This run uses the IHP SG13G2 PDK with a modified .lib file. The gates' delay, capacitance and power values were changed, so the results differ from those of the original IHP SG13G2. The other PDK files (.lef, .gds, wire RC) are unchanged.

$ cat src/rtl/seg_pkg.sv
// Shared constants for the multiplexed seven-segment driver: active-low hex
// glyphs, scan FSM states and the idle digit-enable helper.
package seg_pkg;

  localparam logic [7:0] SEG_0   = 8'hC0;
  localparam logic [7:0] SEG_1   = 8'hF9;
  localparam logic [7:0] SEG_2   = 8'hA4;
  localparam logic [7:0] SEG_3   = 8'hB0;
  localparam logic [7:0] SEG_4   = 8'h99;
  localparam logic [7:0] SEG_5   = 8'h92;
  localparam logic [7:0] SEG_6   = 8'h82;
  localparam logic [7:0] SEG_7   = 8'hF8;
  localparam logic [7:0] SEG_8   = 8'h80;
  localparam logic [7:0] SEG_9   = 8'h90;
  localparam logic [7:0] SEG_A   = 8'h88;
  localparam logic [7:0] SEG_B   = 8'h83;
  localparam logic [7:0] SEG_C   = 8'hC6;
  localparam logic [7:0] SEG_D   = 8'hA1;
  localparam logic [7:0] SEG_E   = 8'h86;
  localparam logic [7:0] SEG_F   = 8'h8E;
  localparam logic [7:0] SEG_OFF = 8'hFF;

  typedef enum logic {
    DEAD = 1'b0,
    ON   = 1'b1
  } scan_state_e;

  // Idle level of the digit enables for up to 8 digits; callers slice to width.
  function automatic logic [7:0] sel_off(input logic active_low);
    return {8{active_low}};
  endfunction

endpackage

$ cat src/rtl/seg_hex_decode.sv
// Nibble plus decimal point to active-low seven-segment pattern (seg[7] = dp).
module seg_hex_decode
  import seg_pkg::*;
(
  input  logic [3:0] nibble,
  input  logic       dp,
  output logic [7:0] pattern
);

  always_comb begin
    pattern = SEG_OFF;
    case (nibble)
      4'h0: pattern = SEG_0;
      4'h1: pattern = SEG_1;
      4'h2: pattern = SEG_2;
      4'h3: pattern = SEG_3;
      4'h4: pattern = SEG_4;
      4'h5: pattern = SEG_5;
      4'h6: pattern = SEG_6;
      4'h7: pattern = SEG_7;
      4'h8: pattern = SEG_8;
      4'h9: pattern = SEG_9;
      4'hA: pattern = SEG_A;
      4'hB: pattern = SEG_B;
      4'hC: pattern = SEG_C;
      4'hD: pattern = SEG_D;
      4'hE: pattern = SEG_E;
      4'hF: pattern = SEG_F;
      default: pattern = SEG_OFF;
    endcase
    if (dp) pattern[7] = 1'b0;
  end

endmodule

$ cat src/rtl/seg_dynamic.sv
// Multiplexed seven-segment scanner with dead time and frame-aligned double buffering.
// Optional SEG_LEADING_ZERO_BLANK_EN darkens leading zero digits (digit 0 always shows).
module seg_dynamic
  import seg_pkg::*;
#(
  parameter int DIGITS         = 6,
  parameter int DIGIT_CYCLES   = 50000,
  parameter int DEAD_CYCLES    = 500,
  parameter int SEL_ACTIVE_LOW = 1,
  parameter int SEG_ACTIVE_LOW = 1
) (
  input  logic                  sys_clk,
  input  logic                  sys_rst,
  input  logic                  load,
  input  logic [4*DIGITS-1:0]   data,
  input  logic [DIGITS-1:0]     dp,
  input  logic [DIGITS-1:0]     blank,
  output logic                  busy,
  output logic                  frame_done,
  output logic [DIGITS-1:0]     sel,
  output logic [7:0]            seg
);

  localparam int IDX_W = (DIGITS > 1) ? $clog2(DIGITS) : 1;
  localparam int CNT_W = $clog2(DIGIT_CYCLES);
  localparam logic [CNT_W-1:0] SLOT_LAST = CNT_W'(DIGIT_CYCLES - 1);
  localparam logic [CNT_W-1:0] DEAD_LAST = CNT_W'((DEAD_CYCLES > 0) ? DEAD_CYCLES - 1 : 0);
  localparam logic [IDX_W-1:0] IDX_LAST  = IDX_W'(DIGITS - 1);
  localparam scan_state_e      SLOT_START = (DEAD_CYCLES > 0) ? DEAD : ON;
  localparam logic [7:0]        SEL_OFF8  = sel_off(SEL_ACTIVE_LOW != 0);
  localparam logic [DIGITS-1:0] SEL_IDLE  = SEL_OFF8[DIGITS-1:0];
  localparam logic [7:0]        SEG_IDLE  = (SEG_ACTIVE_LOW != 0) ? SEG_OFF : ~SEG_OFF;

  scan_state_e          state_q, state_d;
  logic [CNT_W-1:0]     cnt_q, cnt_d;
  logic [IDX_W-1:0]     idx_q, idx_d;
  logic                 wrap;

  logic [4*DIGITS-1:0]  disp_data_q, disp_data_d;
  logic [DIGITS-1:0]    disp_dp_q, disp_dp_d;
  logic [DIGITS-1:0]    disp_blank_q, disp_blank_d;
  logic [4*DIGITS-1:0]  pend_data_q, pend_data_d;
  logic [DIGITS-1:0]    pend_dp_q, pend_dp_d;
  logic [DIGITS-1:0]    pend_blank_q, pend_blank_d;
  logic                 busy_q, busy_d;
  logic                 frame_done_q, frame_done_d;
  logic [DIGITS-1:0]    sel_q, sel_d;
  logic [7:0]           seg_q, seg_d;

  logic [3:0]           nibbles [DIGITS];
  logic [DIGITS-1:0]    blank_eff;
  logic [DIGITS-1:0]    digit_onehot;
  logic [7:0]           digit_pattern;

  // Slot sequencer: DEAD for DEAD_CYCLES, then ON until the slot ends.
  always_comb begin
    state_d = state_q;
    cnt_d   = cnt_q + CNT_W'(1);
    idx_d   = idx_q;
    wrap    = 1'b0;
    case (state_q)
      DEAD: begin
        if (cnt_q == DEAD_LAST) state_d = ON;
      end
      ON: begin
        if (cnt_q == SLOT_LAST) begin
          cnt_d   = '0;
          state_d = SLOT_START;
          if (idx_q == IDX_LAST) begin
            idx_d = '0;
            wrap  = 1'b1;
          end else begin
            idx_d = idx_q + IDX_W'(1);
          end
        end
      end
      default: state_d = SLOT_START;
    endcase
  end

  // A load coinciding with the boundary bypasses the pending buffer.
  always_comb begin
    disp_data_d  = disp_data_q;
    disp_dp_d    = disp_dp_q;
    disp_blank_d = disp_blank_q;
    pend_data_d  = pend_data_q;
    pend_dp_d    = pend_dp_q;
    pend_blank_d = pend_blank_q;
    busy_d       = busy_q;
    frame_done_d = wrap;
    if (wrap && load) begin
      disp_data_d  = data;
      disp_dp_d    = dp;
      disp_blank_d = blank;
      busy_d       = 1'b0;
    end else if (wrap && busy_q) begin
      disp_data_d  = pend_data_q;
      disp_dp_d    = pend_dp_q;
      disp_blank_d = pend_blank_q;
      busy_d       = 1'b0;
    end else if (load) begin
      pend_data_d  = data;
      pend_dp_d    = dp;
      pend_blank_d = blank;
      busy_d       = 1'b1;
    end
  end

`ifdef SEG_LEADING_ZERO_BLANK_EN
  logic [DIGITS:0] upper_zero;
  assign upper_zero[DIGITS] = 1'b1;
`endif

  genvar gi;
  generate
    for (gi = 0; gi < DIGITS; gi++) begin : g_digit
      assign nibbles[gi] = disp_data_q[4*gi +: 4];
`ifdef SEG_LEADING_ZERO_BLANK_EN
      assign upper_zero[gi] = (disp_data_q[4*gi +: 4] == 4'h0) & upper_zero[gi+1];
      assign blank_eff[gi]  = disp_blank_q[gi] | (upper_zero[gi] & (gi != 0));
`else
      assign blank_eff[gi]  = disp_blank_q[gi];
`endif
    end
  endgenerate

  assign digit_onehot = DIGITS'(1) << idx_q;

  seg_hex_decode u_decode (
    .nibble  (nibbles[idx_q]),
    .dp      (disp_dp_q[idx_q]),
    .pattern (digit_pattern)
  );

  // Pins are registered from the current state, so they trail the FSM by one cycle.
  always_comb begin
    sel_d = SEL_IDLE;
    seg_d = SEG_IDLE;
    if (state_q == ON && !blank_eff[idx_q]) begin
      sel_d = (SEL_ACTIVE_LOW != 0) ? ~digit_onehot : digit_onehot;
      seg_d = (SEG_ACTIVE_LOW != 0) ? digit_pattern : ~digit_pattern;
    end
  end

  always_ff @(posedge sys_clk) begin
    if (sys_rst) begin
      state_q      <= SLOT_START;
      cnt_q        <= '0;
      idx_q        <= '0;
      disp_data_q  <= '0;
      disp_dp_q    <= '0;
      disp_blank_q <= '1;
      pend_data_q  <= '0;
      pend_dp_q    <= '0;
      pend_blank_q <= '1;
      busy_q       <= 1'b0;
      frame_done_q <= 1'b0;
      sel_q        <= SEL_IDLE;
      seg_q        <= SEG_IDLE;
    end else begin
      state_q      <= state_d;
      cnt_q        <= cnt_d;
      idx_q        <= idx_d;
      disp_data_q  <= disp_data_d;
      disp_dp_q    <= disp_dp_d;
      disp_blank_q <= disp_blank_d;
      pend_data_q  <= pend_data_d;
      pend_dp_q    <= pend_dp_d;
      pend_blank_q <= pend_blank_d;
      busy_q       <= busy_d;
      frame_done_q <= frame_done_d;
      sel_q        <= sel_d;
      seg_q        <= seg_d;
    end
  end

  assign busy       = busy_q;
  assign frame_done = frame_done_q;
  assign sel        = sel_q;
  assign seg        = seg_q;

endmodule

$ cat config.mk
export PLATFORM = ihp-sg13g2
export DESIGN_NAME = seg_dynamic
export DESIGN_NICKNAME = d
export VERILOG_FILES = /design/src/rtl/seg_pkg.sv /design/src/rtl/seg_hex_decode.sv /design/src/rtl/seg_dynamic.sv
export SDC_FILE = /design/constraint.sdc
export NUM_CORES = 1
export LEC_CHECK = 0
export ABC_AREA = 1
export BUFFER_PORTS_ARGS = -buffer_cell sg13g2_buf_2
export CORE_MARGIN = 30
export CORE_UTILIZATION = 35
export CTS_BUF_LIST = sg13g2_buf_16
export CTS_CLUSTER_SIZE = 8
export DETAILED_ROUTE_END_ITERATION = 6
export GPL_TIMING_DRIVEN = 0
export LIB_FILES = /design/modified/sg13g2_stdcell_typ_1p20V_25C.lib
export PLACE_DENSITY = 0.62
export REMOVE_ABC_BUFFERS = 1
export SLEW_MARGIN = 5
export SYNTH_ARGS = -nofsm -noshare
export SYNTH_HDL_FRONTEND = slang
export SYNTH_SLANG_ARGS = --single-unit
export TNS_END_PERCENT = 10
$ cat constraint.sdc
create_clock -name sys_clk -period 3.6 [get_ports sys_clk]
set_clock_uncertainty 0.15 [all_clocks]
set_input_delay 0.36 -clock sys_clk [delete_from_list [all_inputs] [get_ports sys_clk]]
set_output_delay 0.36 -clock sys_clk [all_outputs]
set_load 0.01 [all_outputs]
$ cat ihp-sg13g2_excerpts/config.mk
# From ihp-sg13g2/config.mk (excerpt)
# The design's config.mk overrides what is set with ?=.
export DONT_USE_CELLS += \
sg13g2_lgcp_1 \
sg13g2_sighold \
sg13g2_slgcp_1 \
sg13g2_dfrbp_2
export MIN_ROUTING_LAYER    ?= Metal2
export MAX_ROUTING_LAYER    ?= Metal5
$ cat ihp-sg13g2_excerpts/tech.lef
# From ihp-sg13g2/lef/sg13g2_tech.lef (excerpt)
LAYER Metal1
  TYPE ROUTING ;
  DIRECTION HORIZONTAL ;
  PITCH 0.42 ;
  WIDTH 0.16 ;
END Metal1
LAYER Metal2
  TYPE ROUTING ;
  DIRECTION VERTICAL ;
  PITCH 0.48 ;
  WIDTH 0.20 ;
END Metal2
LAYER Metal3
  TYPE ROUTING ;
  DIRECTION HORIZONTAL ;
  PITCH 0.42 ;
  WIDTH 0.20 ;
END Metal3
LAYER Metal4
  TYPE ROUTING ;
  DIRECTION VERTICAL ;
  PITCH 0.48 ;
  WIDTH 0.20 ;
END Metal4
LAYER Metal5
  TYPE ROUTING ;
  DIRECTION HORIZONTAL ;
  PITCH 0.42 ;
  WIDTH 0.20 ;
END Metal5
# From ihp-sg13g2/lef/sg13g2_stdcell.lef (excerpt)
SITE CoreSite
  CLASS CORE ;
  SIZE 0.48 BY 3.78 ;
END CoreSite
$ cat ihp-sg13g2_excerpts/setRC.tcl
# From ihp-sg13g2/setRC.tcl (excerpt)
# Resistance in kohm and capacitance in pF, per um of wire. Final timing uses extracted values instead.
set_layer_rc -layer Metal2 -resistance 2.53519E-03 -capacitance 1.69121E-04
set_layer_rc -layer Metal3 -resistance 1.54329E-03 -capacitance 1.82832E-04
set_layer_rc -layer Metal4 -resistance 6.31424E-04 -capacitance 1.66454E-04
set_layer_rc -layer Metal5 -resistance 6.84051E-04 -capacitance 8.57431E-05
set_wire_rc -signal -resistance 2.07259E-03 -capacitance 1.73072E-04
set_wire_rc -clock -resistance 2.48603E-03 -capacitance 1.44812E-04
$ cat ihp-sg13g2_excerpts/modified/cells.lib
/* modified .lib (not the original values) */
/* An excerpt, not the whole library; the values are the modified ones that the flow read. Cells:
   for some kinds of gate, the type with the most instances after synthesis (run 1). Some cells of
   the worst setup path after synthesis (run 1) are included. Delay tables are given for some arcs
   of that path, cut to the rows and columns near its slews and loads. Of an arc's conditions, only
   those that set its delay on the path are kept. The other tables are samples, cut to their first
   index points. Other cells, attributes and tables are omitted. */
/* /design/modified/sg13g2_stdcell_typ_1p20V_25C.lib (modified) */
library (sg13g2_stdcell_typ_1p20V_25C) {
  delay_model : table_lookup;
  capacitive_load_unit (1,pf);
  leakage_power_unit : "1pW";
  time_unit : "1ns";
  voltage_unit : "1V";
  nom_voltage : 1.2;
  power_lut_template (POWER_7x7ds1) {
    variable_1 : input_transition_time;
    variable_2 : total_output_net_capacitance;
  }
  lu_table_template (TIMING_DELAY_7x7ds1) {
    variable_1 : input_net_transition;
    variable_2 : total_output_net_capacitance;
  }
  power_lut_template (passive_POWER_7x1ds1) {
    variable_1 : input_transition_time;
  }
  cell (sg13g2_a21oi_1) {
    area : 9.072;
    cell_leakage_power : 89.2921;
    pin (Y) {
      direction : "output";
      function : "!((A1*A2)+B1)";
      timing () {
        related_pin : "A1";
        timing_sense : negative_unate;
        timing_type : combinational;
        cell_rise (TIMING_DELAY_7x7ds1) {
          index_1 ("0.0186, 0.0966");
          index_2 ("0.001, 0.0234");
          values ( \
            "0.0558231, 0.212657", \
            "0.0864509, 0.251283" \
          );
        }
      }
    }
    pin (A1) {
      direction : "input";
      capacitance : 0.00268239;
    }
    pin (A2) {
      direction : "input";
      capacitance : 0.00271405;
    }
    pin (B1) {
      direction : "input";
      capacitance : 0.00256168;
    }
  }
  cell (sg13g2_and3_1) {
    area : 12.7008;
    cell_leakage_power : 104.13;
    pin (X) {
      direction : "output";
      function : "(A*B*C)";
      timing () {
        related_pin : "A";
        timing_sense : positive_unate;
        timing_type : combinational;
        cell_rise (TIMING_DELAY_7x7ds1) {
          index_1 ("0.0186, 0.0966");
          index_2 ("0.001, 0.0234, 0.039");
          values ( \
            "0.109678, 0.20192, 0.255555", \
            "0.148474, 0.241338, 0.295324" \
          );
        }
      }
    }
    pin (A) {
      direction : "input";
      capacitance : 0.00261179;
    }
    pin (B) {
      direction : "input";
      capacitance : 0.00258984;
    }
    pin (C) {
      direction : "input";
      capacitance : 0.00259815;
    }
  }
  cell (sg13g2_buf_1) {
    area : 7.2576;
    cell_leakage_power : 65.087;
    pin (X) {
      direction : "output";
      function : "A";
    }
    pin (A) {
      direction : "input";
      capacitance : 0.0026708;
    }
  }
  cell (sg13g2_buf_4) {
    area : 14.5152;
    pin (X) {
      direction : "output";
      function : "A";
      timing () {
        related_pin : "A";
        timing_sense : positive_unate;
        timing_type : combinational;
        cell_fall (TIMING_DELAY_7x7ds1) {
          index_1 ("0.0186, 0.0966, 0.174");
          index_2 ("0.001, 0.0936");
          values ( \
            "0.0736846, 0.149442", \
            "0.117817, 0.194765", \
            "0.14694, 0.226349" \
          );
        }
      }
    }
    pin (A) {
      direction : "input";
      capacitance : 0.00436854;
    }
  }
  cell (sg13g2_dfrbpq_1) {
    area : 48.9888;
    cell_leakage_power : 316.52;
    pin (Q) {
      direction : "output";
      function : "IQ";
      timing () {
        related_pin : "CLK";
        timing_sense : non_unate;
        timing_type : rising_edge;
        cell_fall (TIMING_DELAY_7x7ds1) {
          index_1 ("0.0186, 0.0966");
          index_2 ("0.001, 0.0234, 0.039");
          values ( \
            "0.161999, 0.219574, 0.255918", \
            "0.201489, 0.259196, 0.295683" \
          );
        }
      }
    }
    pin (CLK) {
      direction : "input";
      capacitance : 0.00332362;
      internal_power () {
        rise_power (passive_POWER_7x1ds1) {
          index_1 ("0.0186, 0.0966, 0.174");
          values ( \
            "0.012041, 0.0116199, 0.0116487" \
          );
        }
      }
    }
    pin (D) {
      direction : "input";
      capacitance : 0.00170354;
    }
    pin (RESET_B) {
      direction : "input";
      capacitance : 0.00610399;
    }
    ff (IQ,IQN) {
      clear : "RESET_B'";
      clocked_on : "CLK";
      next_state : "D";
    }
  }
  cell (sg13g2_inv_1) {
    area : 5.4432;
    cell_leakage_power : 43.4722;
    pin (Y) {
      direction : "output";
      function : "!(A)";
    }
    pin (A) {
      direction : "input";
      capacitance : 0.00260938;
    }
  }
  cell (sg13g2_inv_4) {
    area : 10.8864;
    pin (Y) {
      direction : "output";
      function : "!(A)";
      timing () {
        related_pin : "A";
        timing_sense : negative_unate;
        timing_type : combinational;
        cell_rise (TIMING_DELAY_7x7ds1) {
          index_1 ("0.0186, 0.0966");
          index_2 ("0.001, 0.0936, 0.156");
          values ( \
            "0.0228927, 0.115641, 0.175108", \
            "0.0425604, 0.173749, 0.235517" \
          );
        }
      }
    }
    pin (A) {
      direction : "input";
      capacitance : 0.0102112;
    }
  }
  cell (sg13g2_nand2_1) {
    area : 7.2576;
    cell_leakage_power : 73.9335;
    pin (Y) {
      direction : "output";
      function : "!(A*B)";
      internal_power () {
        related_pin : "B";
        rise_power (POWER_7x7ds1) {
          index_1 ("0.0186, 0.0966");
          index_2 ("0.001, 0.0234, 0.039");
          values ( \
            "0.00184142, 0.0019807, 0.0019574", \
            "0.00169741, 0.0018522, 0.0018571" \
          );
        }
      }
    }
    pin (A) {
      direction : "input";
      capacitance : 0.00242418;
    }
    pin (B) {
      direction : "input";
      capacitance : 0.00250162;
    }
  }
  cell (sg13g2_nand3_1) {
    area : 9.072;
    pin (Y) {
      direction : "output";
      function : "!(A*B*C)";
      timing () {
        related_pin : "A";
        timing_sense : negative_unate;
        timing_type : combinational;
        cell_fall (TIMING_DELAY_7x7ds1) {
          index_1 ("0.0186, 0.0966");
          index_2 ("0.001, 0.0234, 0.039");
          values ( \
            "0.0513976, 0.210884, 0.319768", \
            "0.0812221, 0.253985, 0.363489" \
          );
        }
      }
    }
    pin (A) {
      direction : "input";
      capacitance : 0.00241901;
    }
    pin (B) {
      direction : "input";
      capacitance : 0.00252797;
    }
    pin (C) {
      direction : "input";
      capacitance : 0.0025025;
    }
  }
  cell (sg13g2_nor2_1) {
    area : 7.2576;
    cell_leakage_power : 47.2664;
    pin (Y) {
      direction : "output";
      function : "!(A+B)";
    }
    pin (A) {
      direction : "input";
      capacitance : 0.00364882;
    }
    pin (B) {
      direction : "input";
      capacitance : 0.00350287;
    }
  }
  cell (sg13g2_nor2b_1) {
    area : 9.072;
    pin (Y) {
      direction : "output";
      function : "!(A+!B_N)";
      timing () {
        related_pin : "B_N";
        timing_sense : positive_unate;
        timing_type : combinational;
        cell_rise (TIMING_DELAY_7x7ds1) {
          index_1 ("0.0186, 0.0966, 0.174, 0.3294");
          index_2 ("0.001, 0.0234");
          values ( \
            "0.117901, 0.333246", \
            "0.172904, 0.388655", \
            "0.208262, 0.424311", \
            "0.258562, 0.475917" \
          );
        }
      }
    }
    pin (A) {
      direction : "input";
      capacitance : 0.00350818;
    }
    pin (B_N) {
      direction : "input";
      capacitance : 0.00271912;
    }
  }
  cell (sg13g2_o21ai_1) {
    area : 9.072;
    cell_leakage_power : 70.9184;
    pin (Y) {
      direction : "output";
      function : "!((A1+A2)*B1)";
      timing () {
        related_pin : "B1";
        timing_sense : negative_unate;
        timing_type : combinational;
        when : "(!A1 * A2)";
        cell_fall (TIMING_DELAY_7x7ds1) {
          index_1 ("0.0186, 0.0966");
          index_2 ("0.001, 0.0234");
          values ( \
            "0.0354177, 0.145488", \
            "0.0595297, 0.19129" \
          );
        }
      }
      internal_power () {
        related_pin : "B1";
        rise_power (POWER_7x7ds1) {
          index_1 ("0.0186, 0.0966, 0.174");
          index_2 ("0.001, 0.0234");
          values ( \
            "0.00162257, 0.00211461", \
            "0.00147563, 0.00188848", \
            "0.00161769, 0.00174989" \
          );
        }
      }
    }
    pin (A1) {
      direction : "input";
      capacitance : 0.00313554;
    }
    pin (A2) {
      direction : "input";
      capacitance : 0.00310676;
    }
    pin (B1) {
      direction : "input";
      capacitance : 0.00298496;
    }
  }
  cell (sg13g2_tiehi) {
    area : 7.2576;
    cell_leakage_power : 51.0982;
    pin (L_HI) {
      direction : "output";
      function : "1";
    }
  }
  cell (sg13g2_xnor2_1) {
    area : 14.5152;
    cell_leakage_power : 122.703;
    pin (Y) {
      direction : "output";
      function : "!(A^B)";
      timing () {
        related_pin : "A";
        timing_sense : non_unate;
        timing_type : combinational;
        cell_rise (TIMING_DELAY_7x7ds1) {
          index_1 ("0.0186, 0.0966, 0.174");
          index_2 ("0.001, 0.0234");
          values ( \
            "0.0859458, 0.294536", \
            "0.129462, 0.345361", \
            "0.156495, 0.38926" \
          );
        }
      }
    }
    pin (A) {
      direction : "input";
      capacitance : 0.00550935;
    }
    pin (B) {
      direction : "input";
      capacitance : 0.00498654;
    }
  }
}
# results with the modified .lib
; ---- Word-level counts from Yosys, hierarchy flattened
; Memories as Yosys holds them, arrays and structs flattened. A register that Yosys moved wholly into a read port is not among the register bits.
; Cells that the tools add are included.
[word_totals]
n_memories = 1
romBits = 112
wordCells = 60
ff_bits = 108
output_inout_bits = 16
inputBits = 39
[memory_table]
columns = name, depth, word_bits, rd, rd_ports_with_merged_regs, wr, line_no
row1 = (name not given), 16, 7, 1, 1, 0, seg_hex_decode.sv:12  ; case (nibble)
[op_classes]
bitwise = 6
eq_ne = 3
n_shift = 1
magnitude_cmp = 2
n_reduce_logical = 9
n_mux = 23
add_sub_neg = 2
[ops]
columns = cell, n
row1 = 24-bit 2-to-1 mux, 2
row2 = 16-bit 2-to-1 mux, 2
row3 = 6-bit 2-to-1 mux, 4
row4 = "16-bit by 1-bit adder with 16-bit output, second input constant", 1
row5 = "16-bit equality test, second input constant", 1
row6 = "16-bit by 9-bit equality test with 1-bit output, second input constant", 1
row7 = 4-bit binary-select mux with 3-bit select, 1
row8 = 1-bit 2-to-1 mux, 8
row9 = 4-bit 2-to-1 mux, 2
row10 = 1-bit binary-select mux with 3-bit select, 2
row11 = 6-bit inverter, 1
row12 = "1-bit by 3-bit << shifter with 6-bit output, first input constant", 1
row13 = "4-bit >= comparator, second input constant", 1
row14 = "3-bit by 4-bit < comparator with 1-bit output, second input constant", 1
row15 = 1-bit inverter, 4
row16 = 3-bit inverter with 4-bit output, 1
row17 = "3-bit by 1-bit adder with 3-bit output, second input constant", 1
row18 = "3-bit equality test, second input constant", 1
row19 = 1-bit logical AND, 3
row20 = 3-bit 2-to-1 mux, 1
row21 = 3-bit AND reduction, 1
row22 = 3-bit OR reduction, 1
row23 = 1-bit one-hot mux with 2 select lines, 1
row24 = 2-bit AND reduction, 1
row25 = other kinds (3), 3

; ---- Longest topological paths before layout
; Gate-level depths: netlist (run 1).
[depth]
word_depth = 7
depth_mapped = 15
ltp_nobuf = 13

; ---- By module
; From an unflattened synthesis (run 1), not the netlist that was laid out.
[unflattened]
hier_cells = 636
area_unflattened_um2 = 9826.8
[by_module_without_submodules]
columns = mod, cells_per_inst, n_inst, area_each_um2
row1 = seg_dynamic, 597, 1, 9507.5
row2 = seg_hex_decode, 39, 1, 319.3

; ---- Worst setup path after synthesis (run 1)
; OpenSTA, ideal clock, no wires.
[synth_timing]
path_kind = flip-flop to flip-flop
start = reg cnt_q[10]
end = reg disp_blank_q[0] (netlist: blank_eff[0])
path_slack_ns = 1.834
arrival_ns = 1.478
stages_incl_launch_ff = 14
required_time_ns = 3.312
path_cell_list = dfrbpq_1 -> nor2_2 -> nand2_2 -> nor3_2 -> nor2b_1 -> nand2_2 -> inv_4 -> nand3_1 -> buf_4 -> inv_8 -> buf_16 -> buf_16 -> o21ai_1 -> o21ai_1
[synth_between]
elab_chain_len = 5
[synth_rtl]
columns = element, line_no
row1 = from (decl), seg_dynamic.sv:35  ; logic [CNT_W-1:0] cnt_q, cnt_d;
row2 = from (signal assigned), seg_dynamic.sv:162  ; cnt_q <= cnt_d;
row3 = 16-bit equality test *, seg_dynamic.sv:66  ; if (cnt_q == SLOT_LAST) begin
row4 = 1-bit 2-to-1 mux *, seg_dynamic.sv:66
row5 = 1-bit 2-to-1 mux *, seg_dynamic.sv:61  ; case (state_q)
row6 = 1-bit logical AND (on tied branches), "seg_dynamic.sv:91, seg_dynamic.sv:96"
row7 = 6-bit 2-to-1 mux / 2-bit nonzero test (equally long branches), --
row8 = to (signal assigned), seg_dynamic.sv:166  ; disp_blank_q <= disp_blank_d;
row9 = to (decl), seg_dynamic.sv:41  ; logic [DIGITS-1:0] disp_blank_q, disp_blank_d;
; Every way passes the cells marked *; elsewhere a longest branch is shown, timed or not.
; A chain may end at the register's enable or synchronous reset.

; ---- Worst setup path after layout (run 1)
[layout_timing]
start = reg cnt_q[10]
end = reg disp_data_q[6]
[layout_between]
elab_chain_len = 5
[layout_rtl]
columns = element, line_no
row1 = 16-bit equality test *, seg_dynamic.sv:66
row2 = 1-bit 2-to-1 mux *, seg_dynamic.sv:66
row3 = 1-bit 2-to-1 mux *, seg_dynamic.sv:61
row4 = 1-bit logical AND (on tied branches), "seg_dynamic.sv:91, seg_dynamic.sv:96"
row5 = 24-bit 2-to-1 mux / 2-bit nonzero test (equally long branches), --
row6 = to (signal assigned), seg_dynamic.sv:164  ; disp_data_q <= disp_data_d;
row7 = to (decl), seg_dynamic.sv:39  ; logic [4*DIGITS-1:0] disp_data_q, disp_data_d;
; Marked as above.

; ---- Cells and area after synthesis (run 1), for the excerpt's cell types
[synth_cell_usage]
columns = lib_cell, n, total_area_um2
row1 = o21ai_1, 122, 1106.8
row2 = dfrbpq_1, 108, 5290.8
row3 = nand2_1, 108, 783.8
row4 = inv_1, 93, 506.2
row5 = a21oi_1, 74, 671.3
row6 = nand3_1, 31, 281.2
row7 = buf_1, 19, 137.9
row8 = buf_4, 8, 116.1
row9 = nor2_1, 4, 29.0
row10 = and3_1, 3, 38.1
row11 = nor2b_1, 3, 27.2
row12 = xnor2_1, 1, 14.5
row13 = inv_4, 1, 10.9
row14 = tiehi, 1, 7.3
row15 = other types (13), 74, 832.7
row16 = all cells, 650, 9853.9

; ---- Slew, load and delay along the worst setup path after synthesis (run 1)
; OpenSTA, ideal clock, no wires.
[synth_path_start]
path_kind = flip-flop to flip-flop
launch_clk_at_ns = 0.0000
[synth_arcs]
columns = lib_cell, pins, edge_in_out, input_slew_ns, fanout, output_load_pF, cell_delay_ns
row1 = dfrbpq_1, CLK to Q, rise to fall, 0.0000, 4, 0.0137, 0.1853
row2 = nor2_2, A to Y, fall to rise, 0.0535, 1, 0.0048, 0.1011
row3 = nand2_2, A to Y, rise to fall, 0.0731, 1, 0.0065, 0.0657
row4 = nor3_2, C to Y, fall to rise, 0.0486, 4, 0.0103, 0.1601
row5 = nor2b_1, B_N to Y, rise to rise, 0.1700, 1, 0.0048, 0.2428
row6 = nand2_2, A to Y, rise to fall, 0.1179, 2, 0.0127, 0.0991
row7 = inv_4, A to Y, fall to rise, 0.0768, 4, 0.0109, 0.0506
row8 = nand3_1, A to Y, rise to fall, 0.0400, 1, 0.0042, 0.0828
row9 = buf_4, A to X, fall to fall, 0.0770, 7, 0.0363, 0.1360
row10 = inv_8, A to Y, fall to rise, 0.0514, 3, 0.0296, 0.0472
row11 = buf_16, A to X, rise to rise, 0.0388, 10, 0.0538, 0.0899
row12 = buf_16, A to X, rise to rise, 0.0332, 10, 0.0309, 0.0814
row13 = o21ai_1, B1 to Y, rise to fall, 0.0264, 1, 0.0029, 0.0475
row14 = o21ai_1, A2 to Y, fall to rise, 0.0519, 1, 0.0017, 0.0882
[synth_path_end]
arrival_ns = 1.4776
required_time_ns = 3.3120
path_slack_ns = 1.8344

# results with the modified .lib
==> impl_summary.log, run 1 <==
INFO  metric max-vdd-ir-drop = about 0.018 V
INFO  metric hold_violations = 0
INFO  metric final_cell_count_no_fill = around 850
INFO  metric first_pass_iters = 4
INFO  metric crit-reg2reg-capture = disp_data_q[6]$_SDFFE_PP0P_
INFO  metric initial_core_util = 35.4%
INFO  metric cts.root.buffer_cell = sg13g2_buf_16
INFO  metric netlist_top_cells_area = sg13g2_dfrbpq_1 54%, sg13g2_o21ai_1 11%, sg13g2_nand2_1 8.0%
INFO  metric clock_latency = between 0.2 and 0.3 ns
INFO  metric timing.final.setup_violations = 0
INFO  metric utilization = about 43%
INFO  metric cp-start-kind = flop
INFO  metric worst-endpoint-required = roughly 3.6 ns
INFO  metric p_leak = ~890 nW
INFO  metric worstHoldEndpoint = pend_blank_q[0]$_SDFFE_PP1P_
INFO  metric synthToLayoutAreaGrowth = 20.9%
INFO  metric grt_overflow = 0
INFO  metric gp_congestion = about 0.49
INFO  metric placed_area = 0.0111 sq mm
INFO  metric n_fill_cell = 1761
INFO  metric metal2_wire_length = between 10000 and 15000 um
INFO  metric tritoncts = done
INFO  metric synth_seq_area_share = between 50 and 60%
INFO  metric post-place-cells = slightly above 800
INFO  metric portBuffers = 54
INFO  metric wire_per_inst = between 20 and 25 um
INFO  metric io_pins = 55
INFO  metric data_arrival_time_of_the_worst_path = a little under 3 ns
INFO  metric regToRegSetupSlack = 0.71 ns
INFO  metric tapcell.inserted = 0
INFO  metric clock_sink_count = between 100 and 150
INFO  metric fin_crit_sh = around four fifths
INFO  metric synth_top_area_share = between 50% and 60%
INFO  metric layout_commonest_cell = sg13g2_o21ai_1
INFO  metric dieWidth = between 200 and 250 um
INFO  metric residual_drc_count = 0
INFO  metric clock_path_buffers = 2
INFO  metric global_route_wire_length_before_repair = around 30000 um
INFO  metric worst_hold_startpoint = blank[0]
INFO  metric timing.slew.headroom = 80.1%
INFO  metric post_cts.repair.setup_buffers = 0
INFO  metric ys_seq_elements = between 100 and 150
INFO  metric vias = about 4500
INFO  metric pin_count_of_the_biggest_net_entering_global_routing = 17
INFO  metric whs_path_depth = 3
INFO  metric maxSlewViolCount = 0
INFO  metric minimum_setup_slack_after_placement = around 0.70 ns
INFO  metric min_period = between 2 and 3 ns
INFO  metric synthesis.yosys.warnings = 2
INFO  metric drive_gt1_share = 10.7%
INFO  metric result_of_the_run = finished with violations
INFO  metric num-nets-final = between 800 and 900
INFO  metric drt_wl_total = just under 20000 um
INFO  metric postRouteAntennaNets = 0
INFO  metric antenna-diode-count = 0
INFO  metric die_height = around 230 um
INFO  metric layout.cells.most_common_list = 122 x sg13g2_o21ai_1, 108 x sg13g2_nand2_1, 108 x sg13g2_dfrbpq_1, 108 x sg13g2_tiehi, 97 x sg13g2_inv_1
INFO  metric cts_made_buffers = 17
INFO  metric synth_ff_type = sg13g2_dfrbpq_1
INFO  metric hold_class = primary input to flop
INFO  metric timing_worst_slew_pin_value = approximately 0.5 ns
INFO  metric timing.reg2reg.worst_path_depth = 14
INFO  metric timing.setup.tns = 0 ns
INFO  metric antenna_found_initial = 0
INFO  metric grtUsageTotal = between 5 and 6%
INFO  metric syn_area = 0.00985 sq mm
INFO  metric placementRows = 44
INFO  metric number_of_vias_per_cell_after_detailed_routing = 5.32
INFO  metric cts-hold-fix-buffers = 0
INFO  metric detailedRoute.firstIterationViolations = between 200 and 250
INFO  metric routed-wl-metal4 = ~360 um
INFO  metric design.die.area = 0.0519 sq mm
INFO  metric avgSynthCellArea = roughly 15 sq um
INFO  metric cellPowerDensity = 255 mW/mm^2
INFO  metric metal3RoutedLength = ~8500 um
INFO  metric fmax = ~0.35 GHz
INFO  metric drv_fanout = 1
INFO  metric failed_checks = max-fanout violations
INFO  metric syn_inst = 650
INFO  metric critical_path.reg2reg.startpoint = cnt_q[10]$_SDFF_PP0_
INFO  metric netlist-cell-type-count = 27
INFO  metric max_cap_viol_count = 0
INFO  metric design_area = around 0.012 sq mm
INFO  metric cts_resized = 0
INFO  metric setup_repair_after_global_routing_missed_its_margin = no
INFO  metric finalWorstSetupSlack = around 0.71 ns
INFO  metric dp.final_hpwl = 15200 um
INFO  metric crit_path_max_fanout = 8
INFO  metric netlist.top_cell.by_area = sg13g2_dfrbpq_1
INFO  metric critical_setup_path_kind = flop to flop
INFO  metric cts.reportedPaths.clkPinSlew = roughly 0.030 ns
INFO  metric endpoint_kind = flop
INFO  metric coreArea = between 0.02 and 0.03 sq mm
INFO  metric htree_levels = 4
INFO  metric first_global_vias = around 4600
==> registers in the layout, indices dropped and copies added (netlist names) <==
| signal | count |
|---|---|
| blank_eff | 6 |
| state_q | 1 |
| pend_blank_q | 6 |
| pend_dp_q | 6 |
| sel | 6 |
| cnt_q | 16 |
| pend_data_q | 24 |
| disp_data_q | 24 |
| idx_q | 3 |
| frame_done | 1 |
| disp_dp_q | 6 |
| seg | 8 |
| busy | 1 |
==> report_power, final <==
group          switching, W  total (W)  internal, W
logic             0.0000696   0.000105    0.0000352
clock network      0.000388    0.00116     0.000774
registers        0.00000632    0.00177      0.00176
==> critical path: stages (launching register included) <==
cell	delay (ns)
sg13g2_dfrbpq_1	0.22
sg13g2_nor2_2	0.11
sg13g2_nand2_2	0.07
sg13g2_nor3_2	0.22
sg13g2_nor2b_1	0.27
sg13g2_nand2_2	0.12
sg13g2_inv_4	0.06
sg13g2_nand3_1	0.41
sg13g2_inv_8	0.08
sg13g2_buf_1	0.17
sg13g2_buf_1	0.22
sg13g2_buf_1	0.22
sg13g2_buf_1	0.23
sg13g2_o21ai_1	0.10
sg13g2_a21oi_1	0.09
==> synthesized netlist by cell type (all sizes together) (2+ instances only) <==
| library cell | instances |
|---|---|
| nor4 | 2 |
| nand2 | 113 |
| a21oi | 74 |
| nor2b | 3 |
| nor2 | 6 |
| inv | 105 |
| nand2b | 13 |
| nor3 | 2 |
| a22oi | 3 |
| nand4 | 16 |
| a21o | 11 |
| o21ai | 122 |
| dfrbpq | 108 |
| nand3 | 31 |
| buf | 36 |
| and3 | 3 |
==> kinds of logic after synthesis <==
logic type             after synthesis  share of synthesized area [%]
buffers and inverters              141                           10.3
XOR/XNOR                             1                          0.147
AO/OA/AOI/OAI                      210                           19.8
flip-flops                         108                           53.7
AND/OR/NAND/NOR                    189                           16.0
other                                1                         0.0737
==> metrics by stage <==
stage | total power [W] | hold WS [ns]
2_1_floorplan | 0.00184 | 0.145
3_3_place_gp | 0.00188 | 0.169
3_5_place_dp | 0.00189 | 0.172
4_1_cts | 0.00306 | 0.139
5_1_grt | 0.00312 | 0.154
6_report | 0.00304 | 0.157
==> worst max-delay path by stage <==
| stage | endpoint | start | slack [ns] |
|---|---|---|---|
| floorplan | pend_data_q[13]$_SDFFE_PP0P_ | idx_q[1]$_SDFFE_PP0P_ | 1.18 |
| global placement | sel[2]$_SDFF_PP1_ | sys_rst | -0.16 |
| detailed placement | disp_data_q[6]$_SDFFE_PP0P_ | cnt_q[10]$_SDFF_PP0_ | 0.70 |
| CTS | disp_data_q[6]$_SDFFE_PP0P_ | cnt_q[10]$_SDFF_PP0_ | 0.67 |
| global route | disp_data_q[6]$_SDFFE_PP0P_ | cnt_q[10]$_SDFF_PP0_ | 0.44 |
| finish | disp_data_q[6]$_SDFFE_PP0P_ | cnt_q[10]$_SDFF_PP0_ | 0.71 |
==> final cells by class <==
class,instances,area [sq um],area share [%]
Sequential cell,108,5290,44.4
Multi-Input combinational cell,400,3540,29.7
Timing Repair Buffer,110,896,7.52
Tie cell,108,784,6.58
Clock buffer,17,771,6.47
Inverter,105,608,5.10
Clock inverter,4,21.8,0.183
==> layer usage <==
metal,global-route usage [%],share of wire [%],vias to the layer above
Metal5,0,0,-
Metal4,0.0592,1.9,0
Metal3,8.20,44,52
Metal2,12.9,54,1953
Metal1,-,-,2525
Note: power is estimated with default switching activity, not from simulation.
==> run 2, diff against run 1 <==
clock period = 2.9 ns   (was 3.6 ns; I/O delays follow)
# results with the modified .lib
==> run 2 against run 1 <==
Against the previous run:
- critical endpoint unchanged
- first-iteration DRC count down 0.46%
- critical path type unchanged
- clock-buffer cell count unchanged
- flip-flop and latch count unchanged
- the run still ends with max-fanout violations unresolved
- clock power up 24%
- cell count up 0.23%
- via count about the same
==> impl_summary.log, run 2 (synthesis results as in run 1) <==
INFO  metric num-nets-final = between 800 and 900
INFO  metric first_pass_iters = 4
INFO  metric fin_crit_sh = 91.2%
INFO  metric endpoint_kind = flop
INFO  metric worst-endpoint-required = roughly 2.9 ns
INFO  metric critical_setup_path_kind = flop to flop
INFO  metric hold_class = primary input to flop
INFO  metric timing_worst_slew_pin_value = ~0.46 ns
INFO  metric first_global_vias = between 4000 and 5000
INFO  metric min_period = about 2.6 ns
INFO  metric drv_fanout = 1
INFO  metric maxSlewViolCount = 0
INFO  metric global_route_wire_length_before_repair = roughly 30000 um
INFO  metric htree_levels = 4
INFO  metric cp-start-kind = flop
INFO  metric dp.final_hpwl = 15200 um
INFO  metric portBuffers = 54
INFO  metric share_comb_of_total_power = 3.5%
INFO  metric internal_power = between 0.003 and 0.004 W
INFO  metric cts_made_buffers = 17
INFO  metric top_regs = disp_data_q x24, pend_data_q x24, cnt_q x16
INFO  metric wire_per_inst = 22.9 um
INFO  metric power_frac_seq = just under 60%
INFO  metric hold_violations = 0
INFO  metric tapcell.inserted = 0
INFO  metric grt_overflow = 0
INFO  metric placementRows = 44
INFO  metric hold-worst-slack = 0.0885 ns
INFO  metric max-vdd-ir-drop = about 0.022 V
INFO  metric cts_resized = 0
INFO  metric utilization = a little over two fifths
INFO  metric tritoncts = done
INFO  metric coreArea = 0.0279 sq mm
INFO  metric pin_count_of_the_biggest_net_entering_global_routing = 17
INFO  metric n_fill_cell = 1760
INFO  metric failed_checks = max-fanout violations
INFO  metric detailedRoute.firstIterationViolations = around 220
INFO  metric result_of_the_run = finished with violations
INFO  metric antenna-diode-count = 0
INFO  metric timing.slew.headroom = about four fifths
INFO  metric setup_repair_after_global_routing_missed_its_margin = no
INFO  metric cellPowerDensity = about 320 mW/mm^2
INFO  metric clock_path_buffers = 2
INFO  metric timing.final.setup_violations = 0
INFO  metric io_pins = 55
INFO  metric die_height = between 200 and 250 um
INFO  metric p_leak = between 800 and 900 nW
INFO  metric clock_latency = 0.29 ns
INFO  metric postRouteAntennaNets = 0
INFO  metric power.share.switching = between 15 and 20%
INFO  metric vias = ~4500
INFO  metric dieWidth = roughly 230 um
INFO  metric post_cts.repair.setup_buffers = 2
INFO  metric synthToLayoutAreaGrowth = 21.1%
INFO  metric number_of_vias_per_cell_after_detailed_routing = around 5.3
INFO  metric fmax = 0.378 GHz
INFO  metric antenna_found_initial = 0
INFO  metric clkPwrFrac = a little under two fifths
INFO  metric residual_drc_count = 0
INFO  metric cts.root.buffer_cell = sg13g2_buf_16
INFO  metric drt_wl_total = between 15000 and 20000 um
INFO  metric design.die.area = 0.0519 sq mm
INFO  metric max_cap_viol_count = 0
INFO  metric clock_sink_count = approximately 110
INFO  metric initial_core_util = 35.4%
INFO  metric drive_gt1_share = 10.8%
INFO  metric layout.cells.most_common_list = 122 x sg13g2_o21ai_1, 108 x sg13g2_nand2_1, 108 x sg13g2_dfrbpq_1, 108 x sg13g2_tiehi, 97 x sg13g2_inv_1
INFO  metric gp_congestion = between 0.4 and 0.5
INFO  metric layout_commonest_cell = sg13g2_o21ai_1
INFO  metric data_arrival_time_of_the_worst_path = 2.64 ns
INFO  metric cts.reportedPaths.clkPinSlew = 0.03 ns
INFO  metric crit_path_max_fanout = 8
INFO  metric netSwitchingPower = 0.000574 W
INFO  metric cts-hold-fix-buffers = 0
INFO  metric grtUsageTotal = 5.17%
run 2: cell count changes in the layout (fill, tap and decap cells not counted), sizes merged:
cell and change:
buf +2
run 2: power groups by stage:
stage	clock (W)	combinational [W]	sequential (W)
finish	0.00144	0.000130	0.00220
global route	0.00152	0.000149	0.00220
CTS	0.00147	0.000129	0.00219
detailed placement	0	0.000129	0.00222
global placement	0	0.000119	0.00222
floorplan	0	0.0000719	0.00221
run 2: per-stage QoR:
step,TNS [ns],area [sq um],total power [W],worst slack (ns),std cells
3_5_place_dp,0,11100,0.00235,0.00279,831
2_1_floorplan,0,10200,0.00229,0.479,721
6_report,0,11900,0.00377,0.256,854
4_1_cts,0,11900,0.00379,0.245,854
5_1_grt,0,11900,0.00387,0.0432,854
3_3_place_gp,-18.31,10700,0.00233,-0.790,775
run 2: cell type report:
| type | count | area [sq um] | share of cell area [%] |
|---|---|---|---|
| sequential | 108 | 5290 | 44.3 |
| multi-input combinational | 400 | 3540 | 29.7 |
| timing repair buffer | 112 | 918 | 7.69 |
| tie | 108 | 784 | 6.57 |
| clock buffer | 17 | 771 | 6.46 |
| inverter | 105 | 608 | 5.09 |
| clock inverter | 4 | 21.8 | 0.182 |
run 2: per-layer routing:
layer | up-vias | wire length [um] | share of wire [%] | global-route usage, %
Metal5 | - | 0 | 0 | 0
Metal4 | 0 | 429 | 2.2 | 0.0592
Metal3 | 65 | 8550 | 44 | 8.24
Metal2 | 1936 | 10600 | 54 | 12.9
Metal1 | 2527 | - | - | -
run 2: critical path: stages (launching register included):
cell and delay, ns:
sg13g2_dfrbpq_1 0.22, sg13g2_nor2_2 0.11, sg13g2_nand2_2 0.07, sg13g2_nor3_2 0.22, sg13g2_nor2b_1 0.28, sg13g2_nand2_2 0.12, sg13g2_inv_4 0.06, sg13g2_nand3_1 0.10
sg13g2_buf_4 0.14, sg13g2_inv_8 0.04, sg13g2_buf_1 0.14, sg13g2_buf_1 0.22, sg13g2_buf_1 0.21, sg13g2_buf_1 0.22, sg13g2_o21ai_1 0.10, sg13g2_a21oi_1 0.10
run 2: final timing paths:
path	start	end	slack [ns]	depth (start not counted)
hold reg to reg	pend_data_q[11]$_SDFFE_PP0P_	pend_data_q[11]$_SDFFE_PP0P_	0.18	2
setup / recovery	cnt_q[10]$_SDFF_PP0_	disp_data_q[6]$_SDFFE_PP0P_	0.26	15
hold / removal	blank[0]	pend_blank_q[0]$_SDFFE_PP1P_	0.09	3
setup reg to reg	cnt_q[10]$_SDFF_PP0_	disp_data_q[6]$_SDFFE_PP0P_	0.26	15
==> run 3, diff against run 2 <==
CAP_MARGIN = 20   (was default)
CORE_UTILIZATION = 45   (was 35)
PLACE_DENSITY = 0.74   (was 0.62)
# results with the modified .lib
==> run 3 against run 2 <==
Against the previous run:
- largest cell class unchanged
- critical path type unchanged
- total power shrank 0.20%
- the flow still finishes with violations (max-fanout violations)
- die area shrank 17%
- via count grew 3.0%
- cell count shrank 0.12%
- combinational power is essentially flat
- largest power group unchanged
- sequential power is essentially flat
- hold slack lost 0.0012 ns
==> impl_summary.log, run 3 (synthesis results as in run 1) <==
INFO  metric share_comb_of_total_power = 3.4%
INFO  metric utilization = 54.9%
INFO  metric antenna_found_initial = 0
INFO  metric vias = ~4700
INFO  metric worst-path-stages = 15
INFO  metric max_cap_viol_count = 0
INFO  metric data_arrival_time_of_the_worst_path = about 2.5 ns
INFO  metric die_height = 208 um
INFO  metric drive_gt1_share = about 11%
INFO  metric min_period = about 2.5 ns
INFO  metric result_of_the_run = finished with violations
INFO  metric critical_path.max_stage_delay = 0.24 ns
INFO  metric pin_count_of_the_biggest_net_entering_global_routing = 17
INFO  metric p_leak = around 550 nW
INFO  metric dieWidth = between 200 and 250 um
INFO  metric top_regs = disp_data_q x24, pend_data_q x24, cnt_q x16
INFO  metric timing.reg2reg.worst_path_depth = 15
INFO  metric clkPwrFrac = 38.2%
INFO  metric netSwitchingPower = roughly 0.00057 W
INFO  metric grtUsagemetal3 = under 10%
INFO  metric cts-hold-fix-buffers = 0
INFO  metric tapcell.inserted = 0
INFO  metric hold_class = primary input to flop
INFO  metric synthToLayoutAreaGrowth = 21.0%
INFO  metric portBuffers = 54
INFO  metric crit_path_max_fanout = 8
INFO  metric worst-endpoint-required = just under 3 ns
INFO  metric placementRows = 39
INFO  metric layout.cells.most_common_list = 122 x sg13g2_o21ai_1, 108 x sg13g2_nand2_1, 108 x sg13g2_dfrbpq_1, 108 x sg13g2_tiehi, 97 x sg13g2_inv_1
INFO  metric residual_drc_count = 0
INFO  metric clock_latency = approximately 0.28 ns
INFO  metric grtUsageTotal = under 10%
INFO  metric clock_path_buffers = 2
INFO  metric failed_checks = max-fanout violations
INFO  metric htree_levels = 4
INFO  metric global_route.usage.metal2 = ~15%
INFO  metric grt.busiest_layer = Metal2
INFO  metric groute.layer.metal4.usage = 0%
INFO  metric dp.final_hpwl = 14800 um
INFO  metric postRouteAntennaNets = 0
INFO  metric timing.final.setup_violations = 0
INFO  metric first_global_vias = between 4000 and 5000
INFO  metric post-place-cells = 829
INFO  metric antenna-diode-count = 0
INFO  metric max-vdd-ir-drop = between 0.005 and 0.006 V
INFO  metric cp-start-kind = flop
INFO  metric tritoncts = done
INFO  metric power_frac_seq = approximately 58%
INFO  metric drt_wl_total = between 15000 and 20000 um
INFO  metric maxSlewViolCount = 0
INFO  metric fin_crit_sh = a little under nine tenths
INFO  metric critical_path.top_delay_family = buffers and inverters
INFO  metric design.die.area = 0.0433 sq mm
INFO  metric cts_made_buffers = 17
INFO  metric cpMostUsedCell = sg13g2_buf_1
INFO  metric cts.reportedPaths.clkPinSlew = about 0.030 ns
INFO  metric first_pass_iters = 5
INFO  metric drv_fanout = 1
INFO  metric hold_violations = 0
INFO  metric internal_power = 0.00319 W
INFO  metric cp_num_buf_inv = 9
INFO  metric cts.root.buffer_cell = sg13g2_buf_16
INFO  metric layout_commonest_cell = sg13g2_o21ai_1
INFO  metric fmax = ~0.40 GHz
INFO  metric cellPowerDensity = 315 mW/mm^2
INFO  metric hold-worst-slack = 0.0873 ns
INFO  metric detailedRoute.firstIterationViolations = ~250
INFO  metric num-nets-final = 890
INFO  metric timing_worst_slew_pin_value = between 0.4 and 0.5 ns
INFO  metric cts_resized = 0
INFO  metric wire_per_inst = between 20 and 25 um
INFO  metric global_route_wire_length_before_repair = roughly 30000 um
INFO  metric grt_overflow = 0
INFO  metric endpoint_kind = flop
INFO  metric post_cts.repair.setup_buffers = 0
INFO  metric io_pins = between 50 and 60
INFO  metric report.power.total = 0.00376 W
INFO  metric whs_path_depth = 3
INFO  metric setup_repair_after_global_routing_missed_its_margin = no
INFO  metric coreArea = around 0.022 sq mm
INFO  metric worst_path_max_delay_cell = sg13g2_buf_1
INFO  metric final_cell_count_no_fill = about 850
INFO  metric number_of_vias_per_cell_after_detailed_routing = 5.47
INFO  metric critical_setup_path_kind = flop to flop
INFO  metric gp_congestion = between 0.4 and 0.5
INFO  metric timing.critical_path.cells = inv_1, nand2_2, inv_2, nand2_2, inv_2, buf_1, nand2_1, nand2_1, buf_1, buf_1, inv_2, buf_1, a21oi_1, o21ai_1, inv_1
INFO  metric timing.slew.headroom = between 80% and 90%
INFO  metric initial_core_util = a little under half
INFO  metric power.share.switching = about 15%
INFO  metric clock_sink_count = about 110
run 3: cell count changes in the layout (fill, tap and decap cells not counted), sizes merged:
cell / change
buf: -1
run 3: worst reg2reg max path, stage by stage, from the launching register on:
cell	delay, ns
sg13g2_dfrbpq_1	0.22
sg13g2_inv_1	0.07
sg13g2_nand2_2	0.09
sg13g2_inv_2	0.17
sg13g2_nand2_2	0.11
sg13g2_inv_2	0.07
sg13g2_buf_1	0.19
sg13g2_nand2_1	0.11
sg13g2_nand2_1	0.14
sg13g2_buf_1	0.23
sg13g2_buf_1	0.24
sg13g2_inv_2	0.12
sg13g2_buf_1	0.20
sg13g2_a21oi_1	0.12
sg13g2_o21ai_1	0.07
sg13g2_inv_1	0.05
run 3: cell type report:
class                      count  area [sq um]
fill                        1237          9800
sequential                   108          5290
multi-input combinational    400          3540
timing repair buffer         111           911
tie                          108           784
clock buffer                  17           771
inverter                     105           608
clock inverter                 4          21.8
run 3: routing by layer:
metal,up-vias,routed length [um]
Metal1,2523,-
Metal5,-,3
Metal2,2019,10000
Metal3,122,8150
Metal4,2,726
run 3: through the flow:
stage / setup TNS, ns / worst slack [ns] / instance area [sq um]
floorplan: 0 / 0.479 / 10200
global placement: -14.57 / -0.577 / 10700
detailed placement: 0 / 0.127 / 11100
CTS: 0 / 0.194 / 11900
global route: 0 / 0.146 / 11900
finish: 0 / 0.414 / 11900
run 3: worst paths after layout:
| path | from | endpoint | slack, ns |
|---|---|---|---|
| hold reg to reg | pend_data_q[4]$_SDFFE_PP0P_ | pend_data_q[4]$_SDFFE_PP0P_ | 0.18 |
| hold / removal | blank[1] | pend_blank_q[1]$_SDFFE_PP1P_ | 0.09 |
| setup / recovery | idx_q[1]$_SDFFE_PP0P_ | pend_data_q[17]$_SDFFE_PP0P_ | 0.41 |
| setup reg to reg | idx_q[1]$_SDFFE_PP0P_ | pend_data_q[17]$_SDFFE_PP0P_ | 0.41 |
run 3: power by group through the flow:
stage               sequential (W)  combinational, W  clock, W
floorplan                  0.00221         0.0000719         0
detailed placement         0.00222          0.000127         0
CTS                        0.00220          0.000127   0.00146
finish                     0.00220          0.000130   0.00144
global route               0.00220          0.000149   0.00151
global placement           0.00222          0.000117         0
